File: src/rtl/lsu_pkg.sv
// Shared types for the load/store unit.
// Size encodings, FSM states and the default memory depth.
package lsu_pkg;

  localparam int MEM_WORDS_DEF = 1024;

  localparam logic [1:0] SZ_BYTE = 2'b00;
  localparam logic [1:0] SZ_HALF = 2'b01;
  localparam logic [1:0] SZ_WORD = 2'b10;
  localparam logic [1:0] SZ_ILL  = 2'b11;

  typedef enum logic [1:0] {
    S_IDLE,
    S_RD,
    S_WR,
    S_RESP
  } state_t;

endpackage

File: src/rtl/lsu_if.sv
// Request, response and memory-port bundle of the load/store unit.
// The LSU side is the slave; the core/memory side is the master.
interface lsu_if #(
  parameter int ADDR_WIDTH = 32
);

  logic                  req_valid;
  logic                  req_ready;
  logic                  req_we;
  logic [1:0]            req_size;
  logic                  req_unsigned;
  logic [ADDR_WIDTH-1:0] req_addr;
  logic [31:0]           req_wdata;

  logic                  rsp_valid;
  logic                  rsp_ready;
  logic [31:0]           rsp_rdata;
  logic                  rsp_err;

  logic [ADDR_WIDTH-1:0] mem_address;
  logic [31:0]           mem_wdata;
  logic [31:0]           mem_rdata;
  logic                  mem_we;

  modport slave (
    input  req_valid, req_we, req_size,
    input  req_unsigned, req_addr, req_wdata,
    input  rsp_ready, mem_rdata,
    output req_ready, rsp_valid, rsp_rdata,
    output rsp_err, mem_address, mem_wdata,
    output mem_we
  );

  modport master (
    output req_valid, req_we, req_size,
    output req_unsigned, req_addr, req_wdata,
    output rsp_ready, mem_rdata,
    input  req_ready, rsp_valid, rsp_rdata,
    input  rsp_err, mem_address, mem_wdata,
    input  mem_we
  );

endinterface

File: src/rtl/lsu_lane_align.sv
// Byte/half lane handling: store merge into an old word,
// and load extraction with sign or zero extension.
module lsu_lane_align
  import lsu_pkg::*;
(
  input  logic [31:0] word,
  input  logic [15:0] wdata,
  input  logic [1:0]  size,
  input  logic [1:0]  lane,
  input  logic        uns,
  output logic [31:0] merged,
  output logic [31:0] loaded
);

  logic [7:0]  b;
  logic [15:0] h;

  always_comb begin
    merged = word;
    loaded = word;
    b = word[{lane, 3'b000} +: 8];
    h = word[{lane[1], 4'b0000} +: 16];
    unique case (1'b1)
      size == SZ_BYTE: begin
        merged[{lane, 3'b000} +: 8] = wdata[7:0];
        loaded = {{24{~uns & b[7]}}, b};
      end
      size == SZ_HALF: begin
        merged[{lane[1], 4'b0000} +: 16] = wdata;
        loaded = {{16{~uns & h[15]}}, h};
      end
      default: begin
        merged = word;
        loaded = word;
      end
    endcase
  end

endmodule

File: src/rtl/load_store_unit.sv
// Load/store sequencer for a single-port word memory.
// Sub-word stores run read-modify-write over RD then WR.
module load_store_unit
  import lsu_pkg::*;
#(
  parameter int MEM_WORDS  = MEM_WORDS_DEF,
  parameter int ADDR_WIDTH = 32
) (
  input  logic  clk,
  input  logic  resetn,
  lsu_if.slave  bus
);

  localparam logic [ADDR_WIDTH-3:0] WLIM =
    (ADDR_WIDTH-2)'(MEM_WORDS);

  state_t                state;
  logic                  r_we;
  logic [1:0]            r_size;
  logic                  r_uns;
  logic [1:0]            r_lane;
  logic [15:0]           r_wdata;
  logic                  rsp_valid;
  logic [31:0]           rsp_rdata;
  logic                  rsp_err;
  logic [ADDR_WIDTH-1:0] mem_address;
  logic [31:0]           mem_wdata;
  logic                  mem_we;
  logic                  err;
  logic [31:0]           merged;
  logic [31:0]           loaded;

  assign bus.req_ready   = (state == S_IDLE);
  assign bus.rsp_valid   = rsp_valid;
  assign bus.rsp_rdata   = rsp_rdata;
  assign bus.rsp_err     = rsp_err;
  assign bus.mem_address = mem_address;
  assign bus.mem_wdata   = mem_wdata;
  assign bus.mem_we      = mem_we;

  always_comb begin
    err = 1'b0;
    unique case (1'b1)
      bus.req_size == SZ_ILL:  err = 1'b1;
      bus.req_size == SZ_HALF: err = bus.req_addr[0];
      bus.req_size == SZ_WORD: err = |bus.req_addr[1:0];
      default:                 err = 1'b0;
    endcase
    if (bus.req_addr[ADDR_WIDTH-1:2] >= WLIM)
      err = 1'b1;
  end

  lsu_lane_align u_align (
    .word   (bus.mem_rdata),
    .wdata  (r_wdata),
    .size   (r_size),
    .lane   (r_lane),
    .uns    (r_uns),
    .merged (merged),
    .loaded (loaded)
  );

  always_ff @(posedge clk or negedge resetn) begin
    if (!resetn) begin
      state       <= S_IDLE;
      r_we        <= 1'b0;
      r_size      <= 2'b00;
      r_uns       <= 1'b0;
      r_lane      <= 2'b00;
      r_wdata     <= '0;
      rsp_valid   <= 1'b0;
      rsp_rdata   <= '0;
      rsp_err     <= 1'b0;
      mem_address <= '0;
      mem_wdata   <= '0;
      mem_we      <= 1'b0;
    end else begin
      unique case (state)
        S_IDLE: begin
          if (bus.req_valid) begin
            r_we    <= bus.req_we;
            r_size  <= bus.req_size;
            r_uns   <= bus.req_unsigned;
            r_lane  <= bus.req_addr[1:0];
            r_wdata <= bus.req_wdata[15:0];
            if (err) begin
              rsp_valid <= 1'b1;
              rsp_err   <= 1'b1;
              rsp_rdata <= '0;
              state     <= S_RESP;
            end else begin
              mem_address <= {bus.req_addr[ADDR_WIDTH-1:2], 2'b00};
              // Full-word stores need no old data, skip the read
              if (bus.req_we && bus.req_size == SZ_WORD) begin
                mem_wdata <= bus.req_wdata;
                mem_we    <= 1'b1;
                state     <= S_WR;
              end else begin
                state <= S_RD;
              end
            end
          end
        end
        S_RD: begin
          if (r_we) begin
            mem_wdata <= merged;
            mem_we    <= 1'b1;
            state     <= S_WR;
          end else begin
            rsp_rdata <= loaded;
            rsp_err   <= 1'b0;
            rsp_valid <= 1'b1;
            state     <= S_RESP;
          end
        end
        S_WR: begin
          mem_we    <= 1'b0;
          rsp_rdata <= '0;
          rsp_err   <= 1'b0;
          rsp_valid <= 1'b1;
          state     <= S_RESP;
        end
        S_RESP: begin
          if (bus.rsp_ready) begin
            rsp_valid <= 1'b0;
            rsp_err   <= 1'b0;
            rsp_rdata <= '0;
            state     <= S_IDLE;
          end
        end
        default: state <= S_IDLE;
      endcase
    end
  end

endmodule

File: src/flat_wrapper.sv
// flat-port wrapper written by rule: the top's interface ports become plain ports
module load_store_unit_flat import lsu_pkg::*;
#(
  parameter int MEM_WORDS  = MEM_WORDS_DEF,
  parameter int ADDR_WIDTH = 32
)
  (clk, resetn, bus_req_valid, bus_req_we, bus_req_size, bus_req_unsigned, bus_req_addr, bus_req_wdata, bus_rsp_ready, bus_mem_rdata, bus_req_ready, bus_rsp_valid, bus_rsp_rdata, bus_rsp_err, bus_mem_address, bus_mem_wdata, bus_mem_we);
  lsu_if #(.ADDR_WIDTH(ADDR_WIDTH)) bus_i ();
  input  logic clk;
  input  logic resetn;
  input wire logic [$bits(bus_i.req_valid)-1:0] bus_req_valid;
  input wire logic [$bits(bus_i.req_we)-1:0] bus_req_we;
  input wire logic [$bits(bus_i.req_size)-1:0] bus_req_size;
  input wire logic [$bits(bus_i.req_unsigned)-1:0] bus_req_unsigned;
  input wire logic [$bits(bus_i.req_addr)-1:0] bus_req_addr;
  input wire logic [$bits(bus_i.req_wdata)-1:0] bus_req_wdata;
  input wire logic [$bits(bus_i.rsp_ready)-1:0] bus_rsp_ready;
  input wire logic [$bits(bus_i.mem_rdata)-1:0] bus_mem_rdata;
  output wire logic [$bits(bus_i.req_ready)-1:0] bus_req_ready;
  output wire logic [$bits(bus_i.rsp_valid)-1:0] bus_rsp_valid;
  output wire logic [$bits(bus_i.rsp_rdata)-1:0] bus_rsp_rdata;
  output wire logic [$bits(bus_i.rsp_err)-1:0] bus_rsp_err;
  output wire logic [$bits(bus_i.mem_address)-1:0] bus_mem_address;
  output wire logic [$bits(bus_i.mem_wdata)-1:0] bus_mem_wdata;
  output wire logic [$bits(bus_i.mem_we)-1:0] bus_mem_we;
  assign bus_i.req_valid = bus_req_valid;
  assign bus_i.req_we = bus_req_we;
  assign bus_i.req_size = bus_req_size;
  assign bus_i.req_unsigned = bus_req_unsigned;
  assign bus_i.req_addr = bus_req_addr;
  assign bus_i.req_wdata = bus_req_wdata;
  assign bus_i.rsp_ready = bus_rsp_ready;
  assign bus_i.mem_rdata = bus_mem_rdata;
  assign bus_req_ready = bus_i.req_ready;
  assign bus_rsp_valid = bus_i.rsp_valid;
  assign bus_rsp_rdata = bus_i.rsp_rdata;
  assign bus_rsp_err = bus_i.rsp_err;
  assign bus_mem_address = bus_i.mem_address;
  assign bus_mem_wdata = bus_i.mem_wdata;
  assign bus_mem_we = bus_i.mem_we;
  load_store_unit #(.MEM_WORDS(MEM_WORDS), .ADDR_WIDTH(ADDR_WIDTH)) u_core (.clk(clk), .resetn(resetn), .bus(bus_i));
endmodule
File: config.mk
export PLATFORM = ihp-sg13g2
export DESIGN_NAME = load_store_unit_flat
export DESIGN_NICKNAME = d
export VERILOG_FILES = /design/src/rtl/lsu_pkg.sv /design/src/rtl/lsu_if.sv /design/src/rtl/lsu_lane_align.sv /design/src/rtl/load_store_unit.sv /design/src/flat_wrapper.sv
export SDC_FILE = /design/constraint.sdc
export NUM_CORES = 1
export LEC_CHECK = 0
export BUFFER_PORTS_ARGS = -buffer_cell sg13g2_buf_1
export CORE_ASPECT_RATIO = 0.8
export CORE_MARGIN = 20
export CORE_UTILIZATION = 42
export DETAILED_ROUTE_END_ITERATION = 6
export PLACE_DENSITY = 0.7
export SETUP_SLACK_MARGIN = 0.1
export SLEW_MARGIN = 20
export SYNTH_ARGS = -nofsm -noshare
export SYNTH_HDL_FRONTEND = slang
export SYNTH_HIERARCHICAL = 1
export SYNTH_SLANG_ARGS = --single-unit
File: constraint.sdc
create_clock -name clk -period 1.3 [get_ports clk]
set_input_delay 0.26 -clock clk [delete_from_list [all_inputs] [get_ports clk]]
set_output_delay 0.26 -clock clk [all_outputs]
set_load 0.01 [all_outputs]
File: ihp-sg13g2_excerpts/config.mk
# Some lines of ihp-sg13g2/config.mk
# The design's config.mk overrides what is set with ?=.
export DONT_USE_CELLS += \
sg13g2_lgcp_1 \
sg13g2_sighold \
sg13g2_slgcp_1 \
sg13g2_dfrbp_2
export MIN_ROUTING_LAYER    ?= Metal2
export MAX_ROUTING_LAYER    ?= Metal5
File: ihp-sg13g2_excerpts/tech.lef
# Some lines of ihp-sg13g2/lef/sg13g2_tech.lef
LAYER Metal2
  TYPE ROUTING ;
  DIRECTION VERTICAL ;
  PITCH 0.48 ;
  WIDTH 0.20 ;
END Metal2
LAYER Metal3
  TYPE ROUTING ;
  DIRECTION HORIZONTAL ;
  PITCH 0.42 ;
  WIDTH 0.20 ;
END Metal3
LAYER Metal4
  TYPE ROUTING ;
  DIRECTION VERTICAL ;
  PITCH 0.48 ;
  WIDTH 0.20 ;
END Metal4
LAYER Metal5
  TYPE ROUTING ;
  DIRECTION HORIZONTAL ;
  PITCH 0.42 ;
  WIDTH 0.20 ;
END Metal5
# Some lines of ihp-sg13g2/lef/sg13g2_stdcell.lef
SITE CoreSite
  CLASS CORE ;
  SIZE 0.48 BY 3.78 ;
END CoreSite
File: ihp-sg13g2_excerpts/setRC.tcl
# Some lines of ihp-sg13g2/setRC.tcl
# Resistance in kohm and capacitance in pF, per um of wire. Final timing uses extracted values instead.
set_layer_rc -layer Metal2 -resistance 2.53519E-03 -capacitance 1.69121E-04
set_layer_rc -layer Metal3 -resistance 1.54329E-03 -capacitance 1.82832E-04
set_layer_rc -layer Metal4 -resistance 6.31424E-04 -capacitance 1.66454E-04
set_layer_rc -layer Metal5 -resistance 6.84051E-04 -capacitance 8.57431E-05
set_wire_rc -signal -resistance 2.07259E-03 -capacitance 1.73072E-04
set_wire_rc -clock -resistance 2.48603E-03 -capacitance 1.44812E-04
File: ihp-sg13g2_excerpts/cells.lib
/* Excerpt of the cell library that the flow read, with its values unchanged. Cells: for some kinds
   of gate, the type with the most instances after synthesis of the first run. It also covers part
   of the worst setup path after synthesis of the first run. Delay tables are given for some arcs of
   that path, cut to the rows and columns near its slews and loads. Of an arc's conditions, only
   those that set its delay on the path are kept. Further tables are examples, with their first few
   index points only. Everything else is left out. */
/* ihp-sg13g2/lib/sg13g2_stdcell_typ_1p20V_25C.lib */
library (sg13g2_stdcell_typ_1p20V_25C) {
  delay_model : table_lookup;
  capacitive_load_unit (1,pf);
  leakage_power_unit : "1pW";
  time_unit : "1ns";
  voltage_unit : "1V";
  nom_temperature : 25;
  nom_voltage : 1.2;
  operating_conditions (sg13g2_stdcell_typ_1p20V_25C) {
    process : 1;
    temperature : 25;
    voltage : 1.2;
  }
  power_lut_template (POWER_7x7ds1) {
    variable_1 : input_transition_time;
    variable_2 : total_output_net_capacitance;
  }
  lu_table_template (TIMING_DELAY_7x7ds1) {
    variable_1 : input_net_transition;
    variable_2 : total_output_net_capacitance;
  }
  power_lut_template (passive_POWER_7x1ds1) {
    variable_1 : input_transition_time;
  }
  cell (sg13g2_a21o_1) {
    area : 12.7008;
    cell_leakage_power : 158.296;
    pin (X) {
      direction : "output";
      function : "((A1*A2)+B1)";
      timing () {
        related_pin : "A2";
        timing_sense : positive_unate;
        timing_type : combinational;
        when : "!B1";
        cell_rise (TIMING_DELAY_7x7ds1) {
          index_1 ("0.0186, 0.0966");
          index_2 ("0.001, 0.0234");
          values ( \
            "0.0846909, 0.155278", \
            "0.117911, 0.188922" \
          );
        }
      }
    }
    pin (A1) {
      direction : "input";
      capacitance : 0.00271758;
      rise_capacitance : 0.00270998;
      fall_capacitance : 0.00272519;
    }
    pin (A2) {
      direction : "input";
      capacitance : 0.00280734;
      rise_capacitance : 0.00285139;
      fall_capacitance : 0.00276328;
    }
    pin (B1) {
      direction : "input";
      capacitance : 0.00263163;
      rise_capacitance : 0.00269596;
      fall_capacitance : 0.00256731;
    }
  }
  cell (sg13g2_and2_1) {
    area : 9.072;
    cell_leakage_power : 137.61;
    pin (X) {
      direction : "output";
      function : "(A*B)";
    }
    pin (A) {
      direction : "input";
      capacitance : 0.00254256;
      rise_capacitance : 0.00254437;
      fall_capacitance : 0.00254074;
    }
    pin (B) {
      direction : "input";
      capacitance : 0.00253612;
      rise_capacitance : 0.0025895;
      fall_capacitance : 0.00248274;
    }
  }
  cell (sg13g2_buf_8) {
    area : 23.5872;
    pin (X) {
      direction : "output";
      function : "A";
      timing () {
        related_pin : "A";
        timing_sense : positive_unate;
        timing_type : combinational;
        cell_rise (TIMING_DELAY_7x7ds1) {
          index_1 ("0.0186, 0.0966");
          index_2 ("0.001, 0.1872");
          values ( \
            "0.0558704, 0.128711", \
            "0.0936785, 0.167695" \
          );
        }
      }
    }
    pin (A) {
      direction : "input";
      capacitance : 0.00856578;
      rise_capacitance : 0.00870885;
      fall_capacitance : 0.00842272;
    }
  }
  cell (sg13g2_dfrbpq_1) {
    area : 48.9888;
    cell_leakage_power : 510.516;
    pin (Q) {
      direction : "output";
      function : "IQ";
    }
    pin (CLK) {
      direction : "input";
      capacitance : 0.00276968;
      rise_capacitance : 0.00296935;
      fall_capacitance : 0.00253673;
      internal_power () {
        rise_power (passive_POWER_7x1ds1) {
          index_1 ("0.0186, 0.0966, 0.174");
          values ( \
            "0.0110468, 0.0106605, 0.0106869" \
          );
        }
      }
    }
    pin (D) {
      direction : "input";
      capacitance : 0.00141962;
      rise_capacitance : 0.00140953;
      fall_capacitance : 0.00142972;
    }
    pin (RESET_B) {
      direction : "input";
      capacitance : 0.00508666;
      rise_capacitance : 0.00509659;
      fall_capacitance : 0.00507838;
    }
    ff (IQ,IQN) {
      clear : "RESET_B'";
      clocked_on : "CLK";
      next_state : "D";
    }
  }
  cell (sg13g2_mux2_1) {
    area : 18.144;
    cell_leakage_power : 246.339;
    pin (X) {
      direction : "output";
      function : "(!S*A0)+(S*A1)";
      internal_power () {
        related_pin : "S";
        rise_power (POWER_7x7ds1) {
          index_1 ("0.0186, 0.0966");
          index_2 ("0.001, 0.0234, 0.039");
          values ( \
            "0.00907677, 0.00945737, 0.00948487", \
            "0.00898543, 0.00934673, 0.00940513" \
          );
        }
      }
    }
    pin (A0) {
      direction : "input";
      capacitance : 0.00278055;
      rise_capacitance : 0.00282301;
      fall_capacitance : 0.00273808;
    }
    pin (A1) {
      direction : "input";
      capacitance : 0.00288461;
      rise_capacitance : 0.0029269;
      fall_capacitance : 0.00284232;
    }
    pin (S) {
      direction : "input";
      capacitance : 0.00505031;
      rise_capacitance : 0.00509659;
      fall_capacitance : 0.00500403;
    }
  }
  cell (sg13g2_nand2_2) {
    area : 10.8864;
    pin (Y) {
      direction : "output";
      function : "!(A*B)";
      timing () {
        related_pin : "B";
        timing_sense : negative_unate;
        timing_type : combinational;
        cell_fall (TIMING_DELAY_7x7ds1) {
          index_1 ("0.0186, 0.0966, 0.174");
          index_2 ("0.001, 0.0468");
          values ( \
            "0.0335398, 0.133185", \
            "0.0573555, 0.170153", \
            "0.0707263, 0.201703" \
          );
        }
      }
    }
    pin (A) {
      direction : "input";
      capacitance : 0.00559162;
      rise_capacitance : 0.00568422;
      fall_capacitance : 0.00549903;
    }
    pin (B) {
      direction : "input";
      capacitance : 0.00571313;
      rise_capacitance : 0.00595231;
      fall_capacitance : 0.00547395;
    }
  }
  cell (sg13g2_nor4_2) {
    area : 21.7728;
    pin (Y) {
      direction : "output";
      function : "!(A+B+C+D)";
      timing () {
        related_pin : "A";
        timing_sense : negative_unate;
        timing_type : combinational;
        cell_rise (TIMING_DELAY_7x7ds1) {
          index_1 ("0.0186, 0.0966");
          index_2 ("0.001, 0.0468");
          values ( \
            "0.111204, 0.386114", \
            "0.13666, 0.41212" \
          );
        }
      }
    }
    pin (A) {
      direction : "input";
      capacitance : 0.00575888;
      rise_capacitance : 0.00569235;
      fall_capacitance : 0.0058254;
    }
    pin (B) {
      direction : "input";
      capacitance : 0.00571716;
      rise_capacitance : 0.00569981;
      fall_capacitance : 0.0057345;
    }
    pin (C) {
      direction : "input";
      capacitance : 0.00567206;
      rise_capacitance : 0.00570015;
      fall_capacitance : 0.00564397;
    }
    pin (D) {
      direction : "input";
      capacitance : 0.00553397;
      rise_capacitance : 0.00571868;
      fall_capacitance : 0.00534926;
    }
  }
  cell (sg13g2_o21ai_1) {
    area : 9.072;
    cell_leakage_power : 126.64;
    pin (Y) {
      direction : "output";
      function : "!((A1+A2)*B1)";
      timing () {
        related_pin : "A2";
        timing_sense : negative_unate;
        timing_type : combinational;
        cell_rise (TIMING_DELAY_7x7ds1) {
          index_1 ("0.0186, 0.0966");
          index_2 ("0.001, 0.0234");
          values ( \
            "0.0584838, 0.216364", \
            "0.0878974, 0.251992" \
          );
        }
      }
    }
    pin (A1) {
      direction : "input";
      capacitance : 0.00337155;
      rise_capacitance : 0.00346418;
      fall_capacitance : 0.00327892;
    }
    pin (A2) {
      direction : "input";
      capacitance : 0.0033406;
      rise_capacitance : 0.00352754;
      fall_capacitance : 0.00315366;
    }
    pin (B1) {
      direction : "input";
      capacitance : 0.00320963;
      rise_capacitance : 0.00329962;
      fall_capacitance : 0.00311964;
    }
  }
  cell (sg13g2_or4_1) {
    area : 14.5152;
    pin (X) {
      direction : "output";
      function : "(A+B+C+D)";
      timing () {
        related_pin : "A";
        timing_sense : positive_unate;
        timing_type : combinational;
        cell_fall (TIMING_DELAY_7x7ds1) {
          index_1 ("0.0186, 0.0966, 0.174");
          index_2 ("0.001, 0.0234");
          values ( \
            "0.186325, 0.273292", \
            "0.21251, 0.299456", \
            "0.231399, 0.318971" \
          );
        }
      }
    }
    pin (A) {
      direction : "input";
      capacitance : 0.00258785;
      rise_capacitance : 0.00260102;
      fall_capacitance : 0.00257468;
    }
    pin (B) {
      direction : "input";
      capacitance : 0.00249715;
      rise_capacitance : 0.00253225;
      fall_capacitance : 0.00246206;
    }
    pin (C) {
      direction : "input";
      capacitance : 0.00246439;
      rise_capacitance : 0.00251537;
      fall_capacitance : 0.00241342;
    }
    pin (D) {
      direction : "input";
      capacitance : 0.00238229;
      rise_capacitance : 0.00248657;
      fall_capacitance : 0.00227801;
    }
  }
}
The excerpt's cells in the synthesized netlist of the first run.
Instances and area: mux2_1 (count 122, area 2213.6 um2); dfrbpq_1 (count 121, area 5927.6 um2); and2_1 (count 60, area 544.3 um2); o21ai_1 (count 48, area 435.5 um2); a21o_1 (count 34, area 431.8 um2); buf_8 (count 8, area 188.7 um2); nor4_2 (count 5, area 108.9 um2); nand2_2 (count 4, area 43.5 um2); or4_1 (count 2, area 29.0 um2); types not in the excerpt (21) (count 220, area 2041.9 um2); total (count 624, area 11964.8 um2).

Cell delays on the worst setup path before layout of the first run. No wires, ideal clock.

Path type: in2reg. Input arrival: 0.2600 ns.

Arc by arc: nor4_2 (timing arc A->Y, edge in and out fall->rise, input slew 0.0000 ns, output load 0.0060 pF, arc delay 0.1348 ns); nand2_2 (timing arc B->Y, edge in and out rise->fall, input slew 0.1116 ns, output load 0.0084 pF, arc delay 0.0787 ns); or4_1 (timing arc A->X, edge in and out fall->fall, input slew 0.0528 ns, output load 0.0126 pF, arc delay 0.2429 ns); o21ai_1 (timing arc A2->Y, edge in and out fall->rise, input slew 0.0728 ns, output load 0.0039 pF, arc delay 0.0996 ns); buf_4 (timing arc A->X, edge in and out rise->rise, input slew 0.0820 ns, output load 0.0347 pF, arc delay 0.1326 ns); buf_8 (timing arc A->X, edge in and out rise->rise, input slew 0.0530 ns, output load 0.0288 pF, arc delay 0.0835 ns); a21o_1 (timing arc A2->X, edge in and out rise->rise, input slew 0.0293 ns, output load 0.0014 pF, arc delay 0.0905 ns).

Arrival: 1.1228 ns. Data required time: 1.1833 ns. Setup slack: 0.0606 ns.

==> results.yml, run 1 <==
yosys:
  avgSynthCellArea_um2: 19.2
  yosys.area_share.simple: 0.140
  synth_cells: 624
  synth_cell_types: 30
  synth_compound_area_frac: 0.122
  yosysWarningCount: 5
  ys_ff_latch: 121
  yosys.area.top_type: "dfrbpq_1"
  yosys.area_share.xor_xnor: 0
  ys_seq_area_frac: 0.495
  synth_top_cells_by_area: "dfrbpq_1, mux2_1, and2_1, o21ai_1, a21o_1"
  synth_top_area_share: 0.495
  synth_comb_area_leader: "multiplexers"
  yosys-mux-area-fraction: 0.185
  netlist_area_um2: 12000
clock_tree:
  clock_latency_ps: 370
  clkSinkCount: 121
  cts_root_buf: "buf_8"
  cts_made_buffers: 49
  cts_max_path_buffers: 3
  cts.clk_slew.worst_paths_ps: 20
  cts_htree_levels: 5
  cts_tree: "done"
critical_path:
  worst_setup_path_end_kind: "flop"
  cp_slowest_cell: "dfrbpq_2"
  worst-setup-path-type: "reg -> reg"
  required_ps: 1550
  startpoint_type: "flop"
  cp.depth: 8
  crit_family: "buffers and inverters"
  worstSetupStartpoint: "u_core/r_lane[0]"
  timing.critical_path.to: "u_core/bus.mem_wdata[9]"
  timing.rr.start: "u_core/r_lane[0]"
  arrival_ps: 1470
  cp_cell_sequence: "buf_1 > nand2b_1 > buf_1 > or3_1 > a21oi_1 > a221oi_1 > mux2_1 > mux2_1"
  rr_worst_depth: 8
  path_buf_inv: 2
  slowest_delay_ps: 210
  timing.rr.end: "u_core/bus.mem_wdata[9]"
  cp_max_fo: 6
  ff2ff_setup_slack_ps: 80
drt:
  drc_errors: 0
  wl_um: 29800
  final_antenna_net_count: 0
  vias: 5665
  via_per_inst: 5.80
  wl_per_cell_um: 30.5
  drt_iter0_drc: 252
  drt_pass1_iterations: 4
sta:
  drv_fanout: 1
  rsz0062_at_grt: "true"
  maxSlewHeadroom: 0.910
  max_freq_mhz: 819
  setup-violations-final: 0
  setup_slack_ps: 78.4
  fin_skew_ps: 6.94
  worst_slew_pin_slew_ps: 226
  final-hold-violation-count: 0
  min_period_ps: 1220
  slew_viol_final: 0
  hold_ws_ps: 81.4
  min_period_over_period: 0.940
  setup_tns_ps: 0
finish:
  drive_gt1_frac: 0.130
  fin_util: 0.570
  finalNonFillerCells: 976
  antennaDiodeCount: 0
  design_area_um2: 15800
  nets: 1075
  area_delta_synth_final_pct: 32.1
die:
  initial_core_util: 0.431
  core_um2: 27700
  die_area_um2: 43700
  nWellTaps: 0
  rows: 39
  dieWidth_um: 229
  io_pins: 204
  die_h_um: 191
outcome:
  violations: "fanout limit"
  status: "finished with violations"
placement:
  dp_cells: 905
  hpwl_um: 24300
  place_congestion: 0.601
  pre_cts_ws_ps: -72.8
  portBuffers: 201
  post_dp_cell_area_um2: 14100
grt:
  grt_start_max_net_pins: 17
  track_usage: 0.0890
  grt_pass1_wl_um: 43200
  grt_pass1_vias: 6012
  antenna_found_initial: 0
  gr-total-overflow: 0
flow_run:
  maxCapViolations: 0
power_and_ir_drop:
  peakVddDrop_mv: 13.7
  powerDensity_nw_per_um2: 1160
  p_leak_nw: 860
  power_mw: 18.3
hold_path:
  hp-class: "in -> reg"
-- cell families (layout without fill, tap and decap cells) --
kind of cell           Yosys count  in the layout
AND/OR/NAND/NOR                179            179
other                            1              2
buffers and inverters           66            417
flip-flops                     121            121
multiplexers                   122            122
AO/OA/AOI/OAI                  135            135
-- placed cells by master, fill, tap and decap left out, types with 15 or more instances in the layout --
cell / instances
nor2b_1: 21
and2_1: 59
buf_8: 44
a21o_1: 33
o21ai_1: 48
buf_1: 287
buf_16: 16
a22oi_1: 30
buf_4: 15
dfrbpq_1: 118
mux2_1: 122
nand2_1: 27
buf_2: 30
inv_1: 24
-- layout make-up --
type	instances	area, um^2
clock buffers	49	1500
clock inverters	7	38.1
fillers	1487	11900
inverters	18	99.8
multi-input cells	436	5390
flip-flops and latches	121	5930
tie cells	2	14.5
repair buffers	343	2830
-- power by group --
group	switching, mW	total [mW]	internal [mW]
sequential	0.569	7.43	6.86
clock	1.43	5.09	3.66
combinational	2.77	5.79	3.02
total	4.77	18.3	13.5
-- per-layer routing --
metal   routed length [um]  track usage  vias to the layer above  share of wire
Metal1                   -            -                     2993              -
Metal2               15200        0.205                     2582           0.51
Metal3               14000        0.155                       88           0.47
Metal4                 468            0                        2          0.016
Metal5                  37            0                        -         0.0012
-- sequential cells by signal, indices dropped and copies added, names as in the netlist --
register / count
u_core/r_uns: 1
u_core/r_lane: 2
u_core/bus.rsp_rdata: 32
u_core/state: 2
u_core/bus.rsp_err: 1
u_core/r_we: 1
u_core/bus.mem_we: 1
u_core/r_size: 2
u_core/bus.mem_wdata: 32
u_core/bus.rsp_valid: 1
u_core/bus.mem_address: 30
u_core/r_wdata: 16
-- worst min path at each step --
stage / startpoint / endpoint / cells past startpoint
floorplan: u_core/bus.mem_address[12] / u_core/bus.mem_address[12] / 1
global placement: u_core/bus.mem_address[28] / u_core/bus.mem_address[28] / 1
detailed placement: u_core/bus.mem_address[28] / u_core/bus.mem_address[28] / 1
CTS: bus_req_addr[8] / u_core/bus.mem_address[8] / 2
global route: bus_req_wdata[15] / u_core/r_wdata[15] / 2
finish: bus_req_addr[2] / u_core/bus.mem_address[2] / 2
-- cells in the mapped netlist (all sizes together) --
cell type and number:
nand2b 15, or3 9, nand3b 2, tielo 1, nor2 12, or2 6, nand2 31, a221oi 9
dfrbpq 121, a21oi 14, and3 1, mux2 122, nor2b 22, o21ai 48, inv 18, a22oi 30
a21o 34, and2 60, nor4 5, or4 2, nor3 7, nand3 7, buf 48
-- timing repair --
action | in CTS | in global routing
setup buffers | 4 | 11
hold buffers | 0 | 0
setup endpoints to repair | 51 | 69
resized for setup | 10 | 12
pin swaps | 1 | 9
hold endpoints to repair | 0 | 0
Note: power is estimated with default switching activity, not from simulation.
==> run 2, diff against run 1 <==
--- a/config.mk
+++ b/config.mk
@@ -10,10 +10,9 @@
 export CORE_MARGIN = 20
 export CORE_UTILIZATION = 42
 export DETAILED_ROUTE_END_ITERATION = 6
-export PLACE_DENSITY = 0.7
+export PLACE_DENSITY = 0.71
 export SETUP_SLACK_MARGIN = 0.1
 export SLEW_MARGIN = 20
 export SYNTH_ARGS = -nofsm -noshare
 export SYNTH_HDL_FRONTEND = slang
-export SYNTH_HIERARCHICAL = 1
 export SYNTH_SLANG_ARGS = --single-unit
==> results.yml, run 2 <==
sta:
  rsz0062_at_grt: "true"
  setup_tns_ps: 0
  slew_viol_final: 0
  min_period_ps: 1160
  final-hold-violation-count: 0
  max_freq_mhz: 859
  fin_skew_ps: 6.61
  drv_fanout: 1
  hold_ws_ps: 86.9
  maxSlewHeadroom: 0.901
  min_period_over_period: 0.896
  setup-violations-final: 0
  worst_slew_pin_slew_ps: 249
clock_tree:
  cts_root_buf: "buf_8"
  cts_htree_levels: 5
  cts.clk_slew.worst_paths_ps: 20
  cts_made_buffers: 49
  clock_latency_ps: 360
  cts_tree: "done"
  clkSinkCount: 121
  cts_max_path_buffers: 3
placement:
  hpwl_um: 23400
  portBuffers: 201
  place_congestion: 0.615
critical_path:
  arrival_ps: 1400
  cp_cell_sequence: "buf_8 > nand2b_1 > nand2_1 > buf_4 > a221oi_1 > a22oi_1 > mux2_1"
  startpoint_type: "flop"
  ff2ff_setup_slack_ps: 140
  slowest_delay_ps: 230
  worst-setup-path-type: "reg -> reg"
  cp_slowest_cell: "dfrbpq_2"
  cp_max_fo: 7
  worst_setup_path_end_kind: "flop"
  required_ps: 1540
power_and_ir_drop:
  peakVddDrop_mv: 15.9
  internal_power_mw: 13.1
  p_seq_frac: 0.425
  p_clk_frac: 0.291
  powerDensity_nw_per_um2: 1150
  p_leak_nw: 809
  switchingPower_mw: 4.41
  p_sw_frac: 0.252
  pwr-share-comb: 0.284
yosys:
  yosysWarningCount: 1
  synth_top_cells_by_area: "dfrbpq_1, mux2_1, a21o_1, a22oi_1, nor2b_1"
  synth_cells: 567
  yosys.area.top_type: "dfrbpq_1"
  yosysMostFrequentCell: "dfrbpq_1"
  avgSynthCellArea_um2: 19.9
  ys_ff_latch: 121
  ys_seq_area_frac: 0.525
  synth_top_area_share: 0.525
  ys.flop_type: "dfrbpq_1"
  netlist_area_um2: 11300
  synth_common_cells: "dfrbpq_1, mux2_1, a21o_1, nand2_1, nor2b_1"
  synth_cell_types: 33
finish:
  fillCellCount: 1376
  drive_gt1_frac: 0.134
  final_cell_mix: "buf_1, dfrbpq_1, mux2_1"
  reg_top3: "u_core.bus.mem_wdata (32), u_core.bus.rsp_rdata (32), u_core.bus.mem_address (30)"
  layout_commonest_cell: "buf_1"
  antennaDiodeCount: 0
  nets: 1012
  area_delta_synth_final_pct: 35.0
grt:
  track_usage: 0.0896
  gr-total-overflow: 0
  antenna_found_initial: 0
  grt_pass1_wl_um: 41700
  grt_start_max_net_pins: 17
  grt_pass1_vias: 5701
drt:
  wl_per_cell_um: 31.3
  drt_pass1_iterations: 4
  final_antenna_net_count: 0
  wl_um: 28600
  drt_iter0_drc: 299
  vias: 5357
  drc_errors: 0
  via_per_inst: 5.87
die:
  die_h_um: 187
  core_um2: 26300
  io_pins: 204
  nWellTaps: 0
  rows: 38
  die_area_um2: 41700
  dieWidth_um: 223
  initial_core_util: 0.430
hold_path:
  hp-class: "in -> reg"
outcome:
  status: "finished with violations"
  violations: "fanout limit"
flow_run:
  maxCapViolations: 0
## run 2: cell count changes after synthesis, moves of 5 or more
cell / previous run / this run
nand2_1: 27 / 36
o21ai_1: 48 / 18
mux2_1: 122 / 104
a21oi_1: 12 / 25
or3_1: 9 / 0
nand3_1: 7 / 2
nor2b_1: 22 / 31
a221oi_1: 9 / 16
nand3b_1: 2 / 14
inv_1: 17 / 24
nor4_1: 0 / 5
nand2b_1: 15 / 7
and2_1: 60 / 2
a21o_1: 34 / 56
## run 2: layer usage
| layer | global-route usage | wire length (um) |
|---|---|---|
| Metal2 | 0.210 | 14300 |
| Metal3 | 0.155 | 13500 |
| Metal4 | 0 | 739 |
| Metal5 | 0 | 50 |
## run 2: logic make-up after synthesis
family | share of synthesized area
AO/OA/AOI/OAI | 0.143
AND/OR/NAND/NOR | 0.106
flip-flops | 0.525
multiplexers | 0.171
buffers and inverters | 0.0543
other | 0.000643
## run 2: power groups by stage
| stage | logic (mW) | clock network (mW) | registers [mW] |
|---|---|---|---|
| 6_report | 4.97 | 5.09 | 7.43 |
| 5_1_grt | 5.39 | 5.33 | 7.55 |
| 4_1_cts | 4.82 | 5.13 | 7.43 |
| 3_5_place_dp | 4.75 | 0 | 7.45 |
| 3_3_place_gp | 4.69 | 0 | 7.44 |
| 2_1_floorplan | 2.99 | 0 | 7.42 |
## run 2: final timing paths
kind | startpoint | end | depth (start not counted)
worst min register to register | u_core.bus.mem_address[26] | u_core.bus.mem_address[26] | 1
worst max register to register | u_core.r_lane[1] | u_core.bus.mem_wdata[27] | 7
worst max-delay path | u_core.r_lane[1] | u_core.bus.mem_wdata[27] | 7
worst min-delay path | bus_req_unsigned | u_core.r_uns | 2
max in group asynchronous | resetn | u_core.bus.mem_address[23] | 3
min in group asynchronous | resetn | u_core.bus.mem_wdata[21] | 2
## run 2: area by class of cell
type | count | area [um^2] | area share
clock buffers | 49 | 1500 | 0.0987
repair buffers | 330 | 2830 | 0.185
inverters | 28 | 171 | 0.0112
multi-input cells | 376 | 4750 | 0.312
tie cells | 2 | 14.5 | 0.000952
clock inverters | 7 | 38.1 | 0.00250
flip-flops and latches | 121 | 5940 | 0.390
## run 2: repair_timing
action / in CTS / in global routing
hold buffers: 0 / 0
setup buffers: 4 / 11
pin swaps: 3 / 6
resized for setup: 9 / 20
endpoints found under the setup margin: 71 / 92
## run 2: critical path, delay by kind of cell, from the launching register on
| kind | cells | cell delay (ps) |
|---|---|---|
| buffers and inverters | 2 | 220 |
| AO/OA/AOI/OAI | 2 | 270 |
| AND/OR/NAND/NOR | 2 | 210 |
| multiplexers | 1 | 130 |
| flip-flops | 1 | 230 |
## run 2: per-stage QoR
step	power [mW]	area (um^2)	std cells	setup slack (ps)	util
finish	17.5	15200	913	135	0.580
global route	18.3	15200	913	64.6	0.580
floorplan	10.4	11300	568	14.2	-
CTS	17.4	15100	902	102	0.574
global placement	12.1	13500	842	-165	0.513
detailed placement	12.2	13500	842	-170	0.513
==> run 3, diff against run 2 <==
--- a/config.mk
+++ b/config.mk
@@ -8,9 +8,10 @@
 export BUFFER_PORTS_ARGS = -buffer_cell sg13g2_buf_1
 export CORE_ASPECT_RATIO = 0.8
 export CORE_MARGIN = 20
-export CORE_UTILIZATION = 42
+export CORE_UTILIZATION = 30
 export DETAILED_ROUTE_END_ITERATION = 6
-export PLACE_DENSITY = 0.71
+export PLACE_DENSITY = 0.54
+export REMOVE_ABC_BUFFERS = 1
 export SETUP_SLACK_MARGIN = 0.1
 export SLEW_MARGIN = 20
 export SYNTH_ARGS = -nofsm -noshare
==> results.yml, run 3 (synthesis results as in run 2) <==
critical_path:
  required_ps: 1550
  slowest_delay_ps: 210
  ff2ff_setup_slack_ps: 150
  worst-setup-path-type: "reg -> reg"
  path_buf_inv: 4
  cp_slowest_cell: "dfrbpq_2"
  timing.rr.start: "u_core.state[1]"
  crit_family: "buffers and inverters"
  startpoint_type: "flop"
  rr_worst_depth: 7
  timing.rr.end: "u_core.bus.mem_wdata[10]"
  cp_cell_sequence: "inv_4 > nand2_2 > buf_2 > o21ai_1 > buf_8 > buf_4 > mux2_1"
  arrival_ps: 1400
  worst_setup_path_end_kind: "flop"
  cp_max_fo: 7
die:
  initial_core_util: 0.307
  dieWidth_um: 257
  die_area_um2: 54800
  nWellTaps: 0
  die_h_um: 213
  io_pins: 204
  rows: 45
  core_um2: 36800
clock_tree:
  cts_root_buf: "buf_8"
  cts_tree: "done"
  cts_max_path_buffers: 3
  cts.clk_slew.worst_paths_ps: 20
  clock_latency_ps: 370
  clkSinkCount: 121
  cts_htree_levels: 5
  cts_made_buffers: 49
  cts-hold-fix-buffers: 0
power_and_ir_drop:
  peakVddDrop_mv: 16.7
  internal_power_mw: 13.1
  switchingPower_mw: 4.57
  p_clk_frac: 0.291
  p_leak_nw: 1450
  pwr-share-comb: 0.289
  p_seq_frac: 0.420
  p_sw_frac: 0.258
  powerDensity_nw_per_um2: 1150
drt:
  vias: 5295
  via_per_inst: 5.82
  drt_iter0_drc: 209
  final_antenna_net_count: 0
  wl_per_cell_um: 34.2
  wl_um: 31100
  drc_errors: 0
  drt_pass1_iterations: 4
grt:
  antenna_found_initial: 0
  gr-total-overflow: 0
  grt_pass1_wl_um: 44800
  track_usage: 0.0750
  grt_start_max_net_pins: 17
  grt_pass1_vias: 5958
sta:
  setup-violations-final: 0
  max_freq_mhz: 871
  final-hold-violation-count: 0
  rsz0062_at_grt: "true"
  drv_fanout: 1
  slew_viol_final: 0
  maxSlewHeadroom: 0.909
  min_period_ps: 1150
  fin_skew_ps: 5.87
  setup_slack_ps: 152
  min_period_over_period: 0.883
  worst_slew_pin_slew_ps: 228
outcome:
  status: "finished with violations"
  violations: "fanout limit"
placement:
  post_dp_cell_area_um2: 13600
  portBuffers: 201
  hpwl_um: 25300
  place_congestion: 0.534
  pre_cts_ws_ps: -281
hold_path:
  hold_depth: 2
  hp-class: "in -> reg"
  hold_end: "u_core.bus.mem_address[7]"
  hold_start: "bus_req_addr[7]"
finish:
  nets: 1009
  reg_top3: "u_core.bus.mem_wdata (32), u_core.bus.rsp_rdata (32), u_core.bus.mem_address (30)"
  final_cell_mix: "buf_1, dfrbpq_1, mux2_1"
  area_delta_synth_final_pct: 35.9
  fillCellCount: 2260
  antennaDiodeCount: 0
  drive_gt1_frac: 0.145
  design_area_um2: 15300
  layout_commonest_cell: "buf_1"
flow_run:
  maxCapViolations: 0
==> run 3: cell type report <==
class / count / area [um^2] / area share
flip-flops and latches: 121 / 5930 / 0.387
multi-input cells: 376 / 4770 / 0.311
repair buffers: 327 / 2900 / 0.189
clock buffers: 49 / 1500 / 0.0981
inverters: 28 / 176 / 0.0115
clock inverters: 7 / 38.1 / 0.00248
tie cells: 2 / 14.5 / 0.000946
==> run 3: how the worst max path moves through the flow <==
stage                     start                          to  depth (start not counted)
2_1_floorplan   bus_req_size[0]     u_core.bus.mem_wdata[0]                          5
3_3_place_gp   bus_req_addr[21]   u_core.bus.mem_address[3]                          9
3_5_place_dp   bus_req_addr[21]  u_core.bus.mem_address[13]                         11
4_1_cts        u_core.r_size[0]    u_core.bus.mem_wdata[21]                          6
5_1_grt         u_core.state[1]    u_core.bus.rsp_rdata[18]                          7
6_report        u_core.state[1]    u_core.bus.mem_wdata[10]                          7
==> run 3: power groups by stage <==
stage | logic (mW) | clock network, mW | registers [mW]
after floorplan | 2.59 | 0 | 7.54
after global placement | 4.95 | 0 | 7.46
after global routing | 5.59 | 5.40 | 7.55
final | 5.12 | 5.14 | 7.43
after CTS | 5.01 | 5.19 | 7.44
after detailed placement | 4.97 | 0 | 7.46
==> run 3: per-stage QoR <==
step	TNS, ps	total power [mW]	utilization	hold WS [ps]	std cells
2_1_floorplan	-55380	10.1	-	263	527
3_3_place_gp	-11000	12.4	0.370	262	846
3_5_place_dp	-13680	12.4	0.370	264	847
4_1_cts	0	17.6	0.412	58.3	904
5_1_grt	0	18.5	0.417	53.3	910
6_report	0	17.7	0.417	82.7	910
==> run 3: metal layers <==
metal | track usage | share of wire | vias to the layer above | wire length, um
Metal5 | 0.000695 | 0.0033 | - | 102
Metal4 | 0 | 0.0060 | 4 | 187
Metal3 | 0.138 | 0.51 | 47 | 15700
Metal2 | 0.164 | 0.49 | 2430 | 15100
Metal1 | - | - | 2814 | -
==> run 3: worst register-to-register path, delay by kind of cell (launching register included) <==
family	cells	stage delay [ps]
buffers and inverters	4	430
flip-flops	1	210
AO/OA/AOI/OAI	1	160
multiplexers	1	160
AND/OR/NAND/NOR	1	70
==> run 3: repair_timing <==
item | CTS | global route
setup buffers | 1 | 6
resized for setup | 7 | 25
pin swaps | 1 | 7
setup endpoints to repair | 48 | 76
